File: config.mk
export PLATFORM = asap7
export DESIGN_NAME = mem_port_arbiter
export DESIGN_NICKNAME = d
export VERILOG_FILES = /design/src/rtl/mem_arb_pkg.sv /design/src/rtl/fetch_wait_counter.sv /design/src/rtl/mem_port_arbiter.sv
export SDC_FILE = /design/constraint.sdc
export NUM_CORES = 1
export LEC_CHECK = 0
export CORE_ASPECT_RATIO = 0.7
export CORE_UTILIZATION = 35
export CORNER = WC
export CTS_CLUSTER_SIZE = 8
export DETAILED_ROUTE_END_ITERATION = 6
export DONT_BUFFER_PORTS = 1
export SLEW_MARGIN = 10
export SYNTH_ARGS = -nofsm -noshare
export SYNTH_HDL_FRONTEND = slang
export SYNTH_SLANG_ARGS = --single-unit
File: constraint.sdc
# times in ps, capacitances in fF
create_clock -name clk -period 410 [get_ports clk]
set_input_delay 82 -clock clk [delete_from_list [all_inputs] [get_ports clk]]
set_output_delay 82 -clock clk [all_outputs]
set_load 0.5 [all_outputs]
File: src/rtl/mem_arb_pkg.sv
// Shared types for the memory port arbiter.
//   state_t : arbiter FSM states (IDLE -> ACCESS -> RESP)
//   owner_t : which requester owns the access currently in flight
//   WAIT_W  : width of the fetch starvation counter
package mem_arb_pkg;

    typedef enum logic [1:0] {
        IDLE   = 2'd0,
        ACCESS = 2'd1,
        RESP   = 2'd2
    } state_t;

    typedef enum logic {
        FETCH = 1'b0,
        DATA  = 1'b1
    } owner_t;

    localparam int WAIT_W = 3;

endpackage

File: src/rtl/fetch_wait_counter.sv
// Saturating count of consecutive ticks on which a fetch request was
// pending but not granted. The arbiter uses o_at_max to let fetch
// override the normal data-first priority.
// Ports:
//   clk, rst_n   : clock, async active-low reset
//   i_tick       : clock qualifier; the count only moves on ticks
//   i_fetch_req  : fetch request level
//   i_fetch_win  : fetch is being granted on this tick
//   o_count      : current count
//   o_at_max     : count equals MAX_FETCH_WAIT
module fetch_wait_counter
    import mem_arb_pkg::*;
#(
    parameter int MAX_FETCH_WAIT = 4
) (
    input  logic              clk,
    input  logic              rst_n,
    input  logic              i_tick,
    input  logic              i_fetch_req,
    input  logic              i_fetch_win,
    output logic [WAIT_W-1:0] o_count,
    output logic              o_at_max
);

    localparam logic [WAIT_W-1:0] MAX_CNT = WAIT_W'(MAX_FETCH_WAIT);

    logic [WAIT_W-1:0] r_count;

    always_ff @(posedge clk or negedge rst_n) begin
        if (!rst_n) begin
            r_count <= '0;
        end else if (i_tick) begin
            if (!i_fetch_req || i_fetch_win)
                r_count <= '0;
            else if (r_count != MAX_CNT)
                r_count <= r_count + 1'b1;
        end
    end

    assign o_count  = r_count;
    assign o_at_max = (r_count == MAX_CNT);

endmodule

File: src/rtl/mem_port_arbiter.sv
// Arbitrates one single-ported memory between instruction fetch and
// load/store. Each access takes three ticks: IDLE (grant + command
// registered), ACCESS (command held on the memory port), RESP (read data
// captured, response pulse). Data wins over fetch unless fetch has been
// starved for MAX_FETCH_WAIT ticks.
// Ports:
//   clk, rst_n, clk_enable           : clock, async active-low reset, tick qualifier
//   fetch_req/fetch_addr/fetch_flush : fetch request, word address, cancel in-flight fetch
//   data_req/data_we/data_addr/data_wdata : load/store request
//   mem_rdata                        : memory read data (valid during RESP)
//   fetch_gnt, data_gnt              : one-tick grant pulses
//   mem_en/mem_we/mem_addr/mem_wdata : registered memory command
//   fetch_rvalid, data_done, rdata   : response pulses and captured read data
//   busy                             : FSM not in IDLE
module mem_port_arbiter
    import mem_arb_pkg::*;
#(
    parameter int MAX_FETCH_WAIT = 4
) (
    input  logic        clk,
    input  logic        rst_n,
    input  logic        clk_enable,
    input  logic        fetch_req,
    input  logic [29:0] fetch_addr,
    input  logic        fetch_flush,
    input  logic        data_req,
    input  logic        data_we,
    input  logic [31:0] data_addr,
    input  logic [31:0] data_wdata,
    input  logic [31:0] mem_rdata,
    output logic        fetch_gnt,
    output logic        data_gnt,
    output logic        mem_en,
    output logic        mem_we,
    output logic [31:0] mem_addr,
    output logic [31:0] mem_wdata,
    output logic        fetch_rvalid,
    output logic        data_done,
    output logic [31:0] rdata,
    output logic        busy
);

    state_t            r_state, w_state_nxt;
    owner_t            r_owner;
    logic              r_flushed;
    logic              r_fetch_gnt, r_data_gnt;
    logic              r_mem_en, r_mem_we;
    logic [31:0]       r_mem_addr, r_mem_wdata;
    logic              r_fetch_rvalid, r_data_done;
    logic [31:0]       r_rdata;

    logic              w_idle;
    logic              w_fetch_win, w_data_win;
    logic              w_wait_max;
    logic [WAIT_W-1:0] w_wait_cnt;

    assign w_idle      = (r_state == IDLE);
    // Data first, unless fetch has been starved to the limit.
    assign w_fetch_win = w_idle && fetch_req && (!data_req || w_wait_max);
    assign w_data_win  = w_idle && data_req && !w_fetch_win;

    fetch_wait_counter #(
        .MAX_FETCH_WAIT (MAX_FETCH_WAIT)
    ) u_wait (
        .clk         (clk),
        .rst_n       (rst_n),
        .i_tick      (clk_enable),
        .i_fetch_req (fetch_req),
        .i_fetch_win (w_fetch_win),
        .o_count     (w_wait_cnt),
        .o_at_max    (w_wait_max)
    );

    always_ff @(posedge clk or negedge rst_n) begin
        if (!rst_n)
            r_state <= IDLE;
        else if (clk_enable)
            r_state <= w_state_nxt;
    end

    always_comb begin
        w_state_nxt = r_state;
        case (r_state)
            IDLE:    if (fetch_req || data_req) w_state_nxt = ACCESS;
            ACCESS:  w_state_nxt = RESP;
            RESP:    w_state_nxt = IDLE;
            default: w_state_nxt = IDLE;
        endcase
    end

    always_ff @(posedge clk or negedge rst_n) begin
        if (!rst_n) begin
            r_owner        <= FETCH;
            r_flushed      <= 1'b0;
            r_fetch_gnt    <= 1'b0;
            r_data_gnt     <= 1'b0;
            r_mem_en       <= 1'b0;
            r_mem_we       <= 1'b0;
            r_mem_addr     <= '0;
            r_mem_wdata    <= '0;
            r_fetch_rvalid <= 1'b0;
            r_data_done    <= 1'b0;
            r_rdata        <= '0;
        end else if (clk_enable) begin
            // Pulses default low each tick; stalled ticks hold them.
            r_fetch_gnt    <= w_fetch_win;
            r_data_gnt     <= w_data_win;
            r_fetch_rvalid <= 1'b0;
            r_data_done    <= 1'b0;
            case (r_state)
                IDLE: begin
                    r_flushed <= 1'b0;
                    if (w_fetch_win) begin
                        r_owner     <= FETCH;
                        r_mem_en    <= 1'b1;
                        r_mem_we    <= 1'b0;
                        r_mem_addr  <= {fetch_addr, 2'b00};
                        r_mem_wdata <= '0;
                    end else if (w_data_win) begin
                        r_owner     <= DATA;
                        r_mem_en    <= 1'b1;
                        r_mem_we    <= data_we;
                        r_mem_addr  <= data_addr;
                        r_mem_wdata <= data_wdata;
                    end
                end
                ACCESS: begin
                    r_mem_en <= 1'b0;
                    r_mem_we <= 1'b0;
                    if (r_owner == FETCH && fetch_flush)
                        r_flushed <= 1'b1;
                end
                RESP: begin
                    r_rdata   <= mem_rdata;
                    r_flushed <= 1'b0;
                    // A flush arriving on the RESP tick itself still cancels.
                    if (r_owner == FETCH)
                        r_fetch_rvalid <= !(r_flushed || fetch_flush);
                    else
                        r_data_done    <= 1'b1;
                end
                default: ;
            endcase
        end
    end

    assign fetch_gnt    = r_fetch_gnt;
    assign data_gnt     = r_data_gnt;
    assign mem_en       = r_mem_en;
    assign mem_we       = r_mem_we;
    assign mem_addr     = r_mem_addr;
    assign mem_wdata    = r_mem_wdata;
    assign fetch_rvalid = r_fetch_rvalid;
    assign data_done    = r_data_done;
    assign rdata        = r_rdata;
    assign busy         = !w_idle;

endmodule

# Yosys cells after proc, flatten, opt, wreduce, memory -nomap -nowiden
# Index checks and enable logic that the tools add are counted.
# word_totals
reg_bits	109
output_inout_bits	103
# op_classes
addsub	1
n_eq_ne	7
n_mux	21
bitwise	1
reduce_logical	26
# ops
op	n
two-way mux 32 bit	4
two-way mux 1 bit	10
AND reduction 3 bit	3
nonzero test 2 bit	4
two-way mux 3 bit	2
case mux 1 bit (2 select lines)	3
AND reduction 2 bit	3
logical AND 1 bit	5
logical NOT 1 bit	5
logical OR 1 bit	4
case mux 2 bit (2 select lines)	1
adder 3 x 1 -> 3 bit (second input constant)	1
equality test 3 bit (second input constant)	1
inequality test 3 x 1 -> 1 bit (second input constant)	1
inequality test 3 bit (second input constant)	1
equality test 2 x 1 -> 1 bit (second input constant)	1
equality test 2 bit (second input constant)	1
logical NOT 2 bit	1
two-way mux 2 bit	1
inequality test 2 x 1 -> 1 bit (second input constant)	1
inequality test 2 bit (second input constant)	1
OR reduction 2 bit	1
NOT 1 bit	1

# Longest topological paths before layout
# Gate-level depths: netlist of run 1.
# depth
depth_word	8
mapped_depth	9
ltp_nobuf	4

# Modules after synthesis
# A second synthesis of run 1 with hierarchy kept.
# hier_totals
hier_cells	481
area_unflattened_um2	73.950
# by_module_without_submodules
module	instances	cells_each	area_each_um2	seq_area_each_um2
mem_port_arbiter	1	460	71.063	40.182
fetch_wait_counter	1	21	2.887	1.137

# Worst setup path after synthesis of run 1
# No wires, ideal clock.
# synth_path
kind	flip-flop to flip-flop
startpoint	register r_state[1]
endpoint	register r_mem_addr[22], in the netlist mem_addr[22]
arrival_ps	383.0
required_time_ps	377.0
setup_slack_ps	-5.9
stages_incl_launch_ff	9
period_less_slack_ps	415.9
path_cell_list	DFFASRHQNx1 -> NAND2x2 -> OR3x1 -> BUFx6f -> BUFx6f -> BUFx3 -> NAND2x1 -> OA211x2 -> BUFx3
# synth_between
elab_chain_cells	7
# synth_lines
item	line	source
start: declaration	mem_port_arbiter.sv:43	state_t r_state, w_state_nxt;
start signal: assignment	mem_port_arbiter.sv:78	r_state <= w_state_nxt;
logical NOT 2 bit *	mem_port_arbiter.sv:57, mem_port_arbiter.sv:110	
logical AND 1 bit (2 in series)	mem_port_arbiter.sv:59	assign w_fetch_win = w_idle && fetch_req && (!data_req || w_wait_max);
logical NOT 1 bit	mem_port_arbiter.sv:60	assign w_data_win = w_idle && data_req && !w_fetch_win;
logical AND 1 bit	mem_port_arbiter.sv:60	
nonzero test 2 bit (no source line)	n/a	
AND reduction 3 bit (no source line)	n/a	
end signal: assignment	mem_port_arbiter.sv:117	r_mem_addr <= {fetch_addr, 2'b00};
end signal: assignment	mem_port_arbiter.sv:123	r_mem_addr <= data_addr;
end: declaration	mem_port_arbiter.sv:48	logic [31:0] r_mem_addr, r_mem_wdata;
# Every way passes the cells marked *; elsewhere a longest branch is shown, timed or not.
# A chain may end at the register's enable or synchronous reset.

# Final worst setup path of run 1
# layout_path
startpoint	register r_state[0]
endpoint	register r_rdata[6], in the netlist rdata[6]
# layout_between
elab_chain_cells	2
# layout_lines
item	line	source
equality test 2 bit	mem_port_arbiter.sv:110	case (r_state)
AND reduction 2 bit (no source line)	n/a	
end signal: assignment	mem_port_arbiter.sv:134	r_rdata <= mem_rdata;
end: declaration	mem_port_arbiter.sv:50	logic [31:0] r_rdata;
# No other way between the ends.

==> metrics.md, run 1 <==
| Metric | Value |
|---|---|
| RSZ-0062 raised after global routing | true |
| Status | complete, no violations |
| Mapped Area | 81.5 µm² |
| Crit-path slowest cell | DFFASRHQNx1 |
| Wire per inst | 2.22 µm |
| Clock skew | 7.29 ps |
| Clock buffer depth | 2 |
| Pleak | 0.753 µW |
| FF+latch count, synth | 109 |
| DRC Markers | 0 |
| Crit-path max cell delay | 114 ps |
| Part of the cycle the worst path needs | 97.4% |
| Worst Tran Pin Value | 235 ps |
| Post-synthesis sequential area ratio | 50.7% |
| CTS clk-pin slew, worst paths | 49 ps |
| Final Max Tran Viols | 0 |
| Die footprint | 299 µm² |
| Synthesized area per cell | 0.138 µm² |
| Cell breakdown of the critical path | BUFx2 > NAND2x1 > NOR2x1 > BUFx6f > NOR2x1 > AO21x1 |
| ANT cells | 0 |
| NetSw | 328 µW |
| Worst Setup Path Type | reg -> reg |
| WP buf/inv | 2 |
| Detail Route Antenna Nets | 0 |
| Total global-route track usage | 7.32% |
| NumNets Final | 884 |
| Remaining global-route overflow | 0 |
| Die Y | 14.8 µm |
| Via count | 5846 |
| Final weighted congestion in routability-driven placement | 0.562 |
| Worst-path fanout max | 39 |
| CP startpoint kind | register |
| Ys Warns | 1 |
| CTS tree | done |
| Fraction of layout cells with a size suffix above 1 | 27.0% |
| Flop pwr share | 50.0% |
| First-pass GRT wire length | 2.78 mm |
| Share of the synthesized area in the top cell type | 50.7% |
| Vias in the first global route | 5270 |
| Die X-Extent | 20.2 µm |
| Synth area leader | DFFASRHQNx1 |
| Area after DPL | 84.4 µm² |
| Vias per cell | 6.90 |
| Num CTS Buffers | 9 |
| Synth cell types | 23 |
| Setup Buffers After CTS | 0 |
| Synth Flop Type | DFFASRHQNx1 |
| # rows | 46 |
| I/O Buffers | 0 |
| Peak Freq | 2500 MHz |
| Routed wire length | 1.88 mm |
| Crit path DAT | 471 ps |
| CTS H-tree depth | 3 |
| Top delay family on crit path | flip-flops |
| Core Area | 226 µm² |
| Final count of negative-setup-slack endpoints | 0 |
| Non-filler cells, final | 847 |
| Commonest cells post-synth | DFFASRHQNx1 (109), INVx1 (109), AO21x1 (39) |
| Pre-Repair DR Iteration Count | 4 |
| Period minus WS final | 399 ps |
| Area delta synth->final | 14.7% |
| CTS root buffer | BUFx4 |
| Post-DP HPWL | 1.32 mm |
| Max-capacitance violation count | 0 |
| Worst vdd ir | 2000 µV |
| Critical path endpoint category | register |
| Most frequent CP cell | NOR2x1 |
| Placed insts | 735 |
| Fraction of registers with async set/reset | 100% |
| Worst min-delay path class | in -> reg |
| Setup TNS | 0 ps |
| Post-route cell area | 93.5 µm² |
| Internal cell power | 629 µW |
| Pwr per Cell Area | 10200 mW/mm² |
| Clock sink total | 109 |
| Clock share of power | 13.7% |
| Largest cells by area after synthesis | DFFASRHQNx1 (51%), AO22x1 (6.0%), INVx1 (5.8%) |
| Switching share of power | 34.2% |
| Final Util | 41.4% |
| Top-Level Pins | 236 |
| Worst EP required | 482 ps |
| Largest net degree at the start of global routing | 110 |
| Worst skew pair latency | 98 ps |
| Fillers | 1048 |
| Combinational share of power | 36.3% |
| Hold Violations, Final | 0 |
| Cell count after synthesis | 589 |
| Starting density of the core | 36.1% |
| Starting DRT DRC Count | 203 |
| Slew HR | 26.6% |
[cells in the final DEF, fill, tap and decap left out, drive strengths merged]
cell type	n
AND2	2
AND3	36
AND4	2
AND5	1
AO21	39
AO22	37
AO32	3
BUF	129
CKINVDC	1
DFFASRHQN	109
INV	114
NAND2	35
NOR2	37
OA21	2
OA211	30
OAI21	2
OR2	34
OR3	2
OR4	31
TIEHI	109
[state kept, by name, indices dropped and copies added (netlist names)]
name	cells
fetch_gnt	1
data_gnt	1
data_done	1
mem_wdata	32
fetch_rvalid	1
mem_addr	32
rdata	32
r_flushed	1
r_state	2
mem_we	1
u_wait.o_count	3
mem_en	1
r_owner	1
[repair_timing]
action,4_1_cts,5_1_grt
setup endpoints to repair,0,26
endpoints found under the hold margin,182,25
hold buffers,72,26
[through the flow]
| stage | hold WS [ps] | power (µW) | setup slack [ps] |
|---|---|---|---|
| 6_report | 8.83 | 958 | 10.7 |
| 3_3_place_gp | 57.0 | 809 | 15.4 |
| 2_1_floorplan | 53.8 | 819 | 2.84 |
| 4_1_cts | 0.433 | 961 | 3.11 |
| 5_1_grt | 0.210 | 1000 | -0.724 |
| 3_5_place_dp | 57.2 | 814 | 7.62 |
[power by group through the flow]
stage / registers [µW] / logic, µW / clock network [µW]
global placement: 485 / 324 / 0
global route: 486 / 371 / 142
finish: 479 / 348 / 131
detailed placement: 485 / 329 / 0
CTS: 479 / 346 / 136
floorplan: 477 / 342 / 0
[cell type report]
cell class,instances,area [µm²],share of cell area [%]
Inverter,110,4.83,5.16
Clock inverter,5,0.758,0.811
Sequential cell,109,41.3,44.2
Clock buffer,10,1.09,1.17
Tap cell,92,2.68,2.87
Timing Repair Buffer,119,9.20,9.84
Multi-Input combinational cell,293,28.9,30.9
Tie cell,109,4.77,5.10
[kinds of logic after synthesis]
group / Yosys count / share of synthesized area (%)
AO/OA/AOI/OAI: 113 / 15.4
buffers and inverters: 186 / 13.8
flip-flops: 109 / 50.7
other: 1 / 0.0537
AND/OR/NAND/NOR: 180 / 20.0
[routing by layer]
| layer | up-vias | track usage [%] | wire length [µm] |
|---|---|---|---|
| M1 | 2090 | - | - |
| M2 | 3121 | 16.9 | 675 |
| M3 | 508 | 12.2 | 774 |
| M4 | 127 | 4.35 | 303 |
| M5 | 0 | 2.86 | 125 |
| M6 | 0 | 0 | 0 |
| M7 | - | 0 | 0 |
[worst paths after layout]
kind	from	to	slack [ps]	cells past startpoint
max in group asynchronous	rst_n	rdata[29]	302	2
setup reg to reg	r_state[0]	rdata[6]	11	6
min in group asynchronous	rst_n	mem_addr[3]	25	2
setup / recovery	r_state[0]	rdata[6]	11	6
hold / removal	mem_rdata[7]	rdata[7]	9	2
hold reg to reg	mem_wdata[24]	mem_wdata[24]	106	2
Note: power is estimated with default switching activity, not from simulation.
==> run 2, diff against run 1 <==
Settings changed: RECOVER_POWER set to 25.
==> run 2 against run 1 <==
The flow now finishes with violations (capacitance limit, slew limit). Clock power is essentially flat. Via count is essentially flat. Register-to-register slack is essentially flat. Critical path depth is the same. Highest routed layer unchanged.
==> metrics.md, run 2 (same netlist as run 1, synthesis figures left out) <==
| Metric | Value |
|---|---|
| Period minus WS final | 401 ps (+1.45 ps) |
| Starting density of the core | 36.1% (unchanged) |
| Top-Level Pins | 236 (unchanged) |
| DRC Markers | 0 (unchanged) |
| Clock sink total | 109 (unchanged) |
| NumNets Final | 884 (unchanged) |
| Combinational share of power | 36.2% (about the same) |
| FF-to-FF Start | r_state[0] |
| Pwr per Cell Area | 10300 mW/mm² (+0.20%) |
| Crit path DAT | 474 ps (+2 ps) |
| Final count of negative-setup-slack endpoints | 0 (unchanged) |
| Worst skew pair latency | 99 ps (about the same) |
| Fillers | 1050 (+0.19%) |
| Flop pwr share | 50.1% (about the same) |
| Detail Route Antenna Nets | 0 (unchanged) |
| Worst Setup SP | r_state[0] |
| Worst Setup Path Type | reg -> reg |
| CTS tree | done |
| Area delta synth->final | 14.6% |
| Commonest cells after routing, fill and taps aside | BUFx2 (112), INVx1 (109), DFFASRHQNx1 (109), TIEHIx1 (109), AO21x1 (39) |
| Area after DPL | 84.4 µm² (unchanged) |
| Final weighted congestion in routability-driven placement | 0.562 (unchanged) |
| Worst Tran Pin Value | 754 ps (+519 ps) |
| ANT cells | 0 (unchanged) |
| Non-filler cells, final | 847 (unchanged) |
| Pleak | 0.751 µW (-0.31%) |
| Worst-path fanout max | 39 (unchanged) |
| WHS Path Cells | 2 (unchanged) |
| Worst min-delay path class | in -> reg |
| Status | finished, violations left |
| RSZ-0062 raised after global routing | true |
| Crit-path max cell delay | 113 ps (about the same) |
| Core Area | 226 µm² (unchanged) |
| Final Max Tran Viols | 110 (+110) |
| Num CTS Buffers | 9 (unchanged) |
| WP buf/inv | 2 (unchanged) |
| Starting DRT DRC Count | 179 (-12%) |
| # rows | 46 (unchanged) |
| Via count | 5849 (+0.051%) |
| Hold EP | r_flushed |
| CTS root buffer | BUFx4 |
| Placed insts | 735 (unchanged) |
| Routed wire length | 1.89 mm (+0.59%) |
| Switching share of power | 34.2% (about the same) |
| Worst vdd ir | 2000 µV (+0.18%) |
| R2r endpoint | rdata[13] |
| Crit-path slowest cell | DFFASRHQNx1 |
| Pre-Repair DR Iteration Count | 4 (unchanged) |
| Hold Path Origin | fetch_flush |
| Fraction of layout cells with a size suffix above 1 | 27.0% (unchanged) |
| Max-capacitance violation count | 1 (+1) |
| Wire per inst | 2.23 µm (+0.59%) |
| Clock buffer depth | 2 (unchanged) |
| Peak Freq | 2500 MHz (-0.36%) |
| Top delay family on crit path | flip-flops |
| Critical path endpoint category | register |
| CTS clk-pin slew, worst paths | 48 ps (about the same) |
| Flop-to-flop setup slack | 9 ps (about the same) |
| CTS H-tree depth | 3 (unchanged) |
| Largest net degree at the start of global routing | 110 (unchanged) |
| Post-DP HPWL | 1.32 mm (unchanged) |
| Die Y | 14.8 µm (unchanged) |
| I/O Buffers | 0 (unchanged) |
| Part of the cycle the worst path needs | 97.7% (+0.35 points) |
| Area of the multi-input gates | 28.9 µm² (unchanged) |
| Clock share of power | 13.7% (about the same) |
| Most frequent CP cell | NOR2x1 |
| Remaining global-route overflow | 0 (unchanged) |
| Setup Buffers After CTS | 0 (unchanged) |
| Slew HR | -136% (-160 points) |
| Die X-Extent | 20.2 µm (unchanged) |
| Failing checks | capacitance limit, slew limit |
| Sequential cell area | 41.3 µm² (unchanged) |
| Vias per cell | 6.91 (about the same) |
| NetSw | 328 µW (about the same) |
| Hold Violations, Final | 0 (unchanged) |
| Vias in the first global route | 5270 (unchanged) |
| Hold slack | 8.19 ps (-0.648 ps) |
| Die footprint | 299 µm² (unchanged) |
| Most common cell after layout, fill and taps aside | BUFx2 |
| Setup TNS | 0 ps (unchanged) |
| Cell breakdown of the critical path | BUFx2 > NAND2x1 > NOR2x1 > BUFx6f > NOR2x1 > AO21x1 |
| Total global-route track usage | 7.32% (unchanged) |
| Internal cell power | 630 µW (+0.12%) |
| Post-route cell area | 93.4 µm² (-0.11%) |
| FF-to-FF path depth | 6 (unchanged) |
| First-pass GRT wire length | 2.78 mm (unchanged) |
| Worst EP required | 483 ps (about the same) |
| Clock skew | 7.20 ps (-0.0919 ps) |
| CP startpoint kind | register |
| Final Util | 41.3% (-0.045 points) |
## run 2: layout make-up
cell class	count	share of cell area [%]
flip-flops and latches	109	44.2
tie cells	109	5.10
clock inverters	5	0.812
multi-input cells	293	30.9
clock buffers	10	1.17
repair buffers	119	9.74
inverters	110	5.17
well taps	92	2.87
## run 2: worst max path at each step
stage | to | slack (ps) | cells after the start
2_1_floorplan | mem_addr[22] | 3 | 8
3_5_place_dp | mem_wdata[2] | 8 | 5
3_3_place_gp | mem_addr[1] | 15 | 5
5_1_grt | rdata[6] | -0.7 | 6
4_1_cts | mem_wdata[2] | 3 | 5
6_report | rdata[13] | 9 | 6
## run 2: repair_timing
item | 4_1_cts | 5_1_grt
endpoints found under the hold margin | 182 | 25
endpoints found under the setup margin | 0 | 26
hold buffers | 72 | 26
## run 2: through the flow
step	setup WS [ps]	power [µW]
2_1_floorplan	2.84	819
4_1_cts	3.11	961
3_3_place_gp	15.4	809
6_report	9.28	959
5_1_grt	-0.724	1000
3_5_place_dp	7.62	814
## run 2: power by group through the flow
stage	combinational, µW	sequential (µW)	clock [µW]
2_1_floorplan	342	477	0
3_3_place_gp	324	485	0
3_5_place_dp	329	485	0
4_1_cts	346	479	136
5_1_grt	371	487	142
6_report	347	480	131
## run 2: routing by layer
layer  global-route usage, %  vias to the layer above  routed length [µm]
M7                         0                        -                   0
M6                         0                        0                   0
M5                      2.86                        0                 128
M4                      4.35                      128                 303
M3                      12.2                      493                 778
M2                      16.9                     3138                 680
M1                         -                     2090                   -
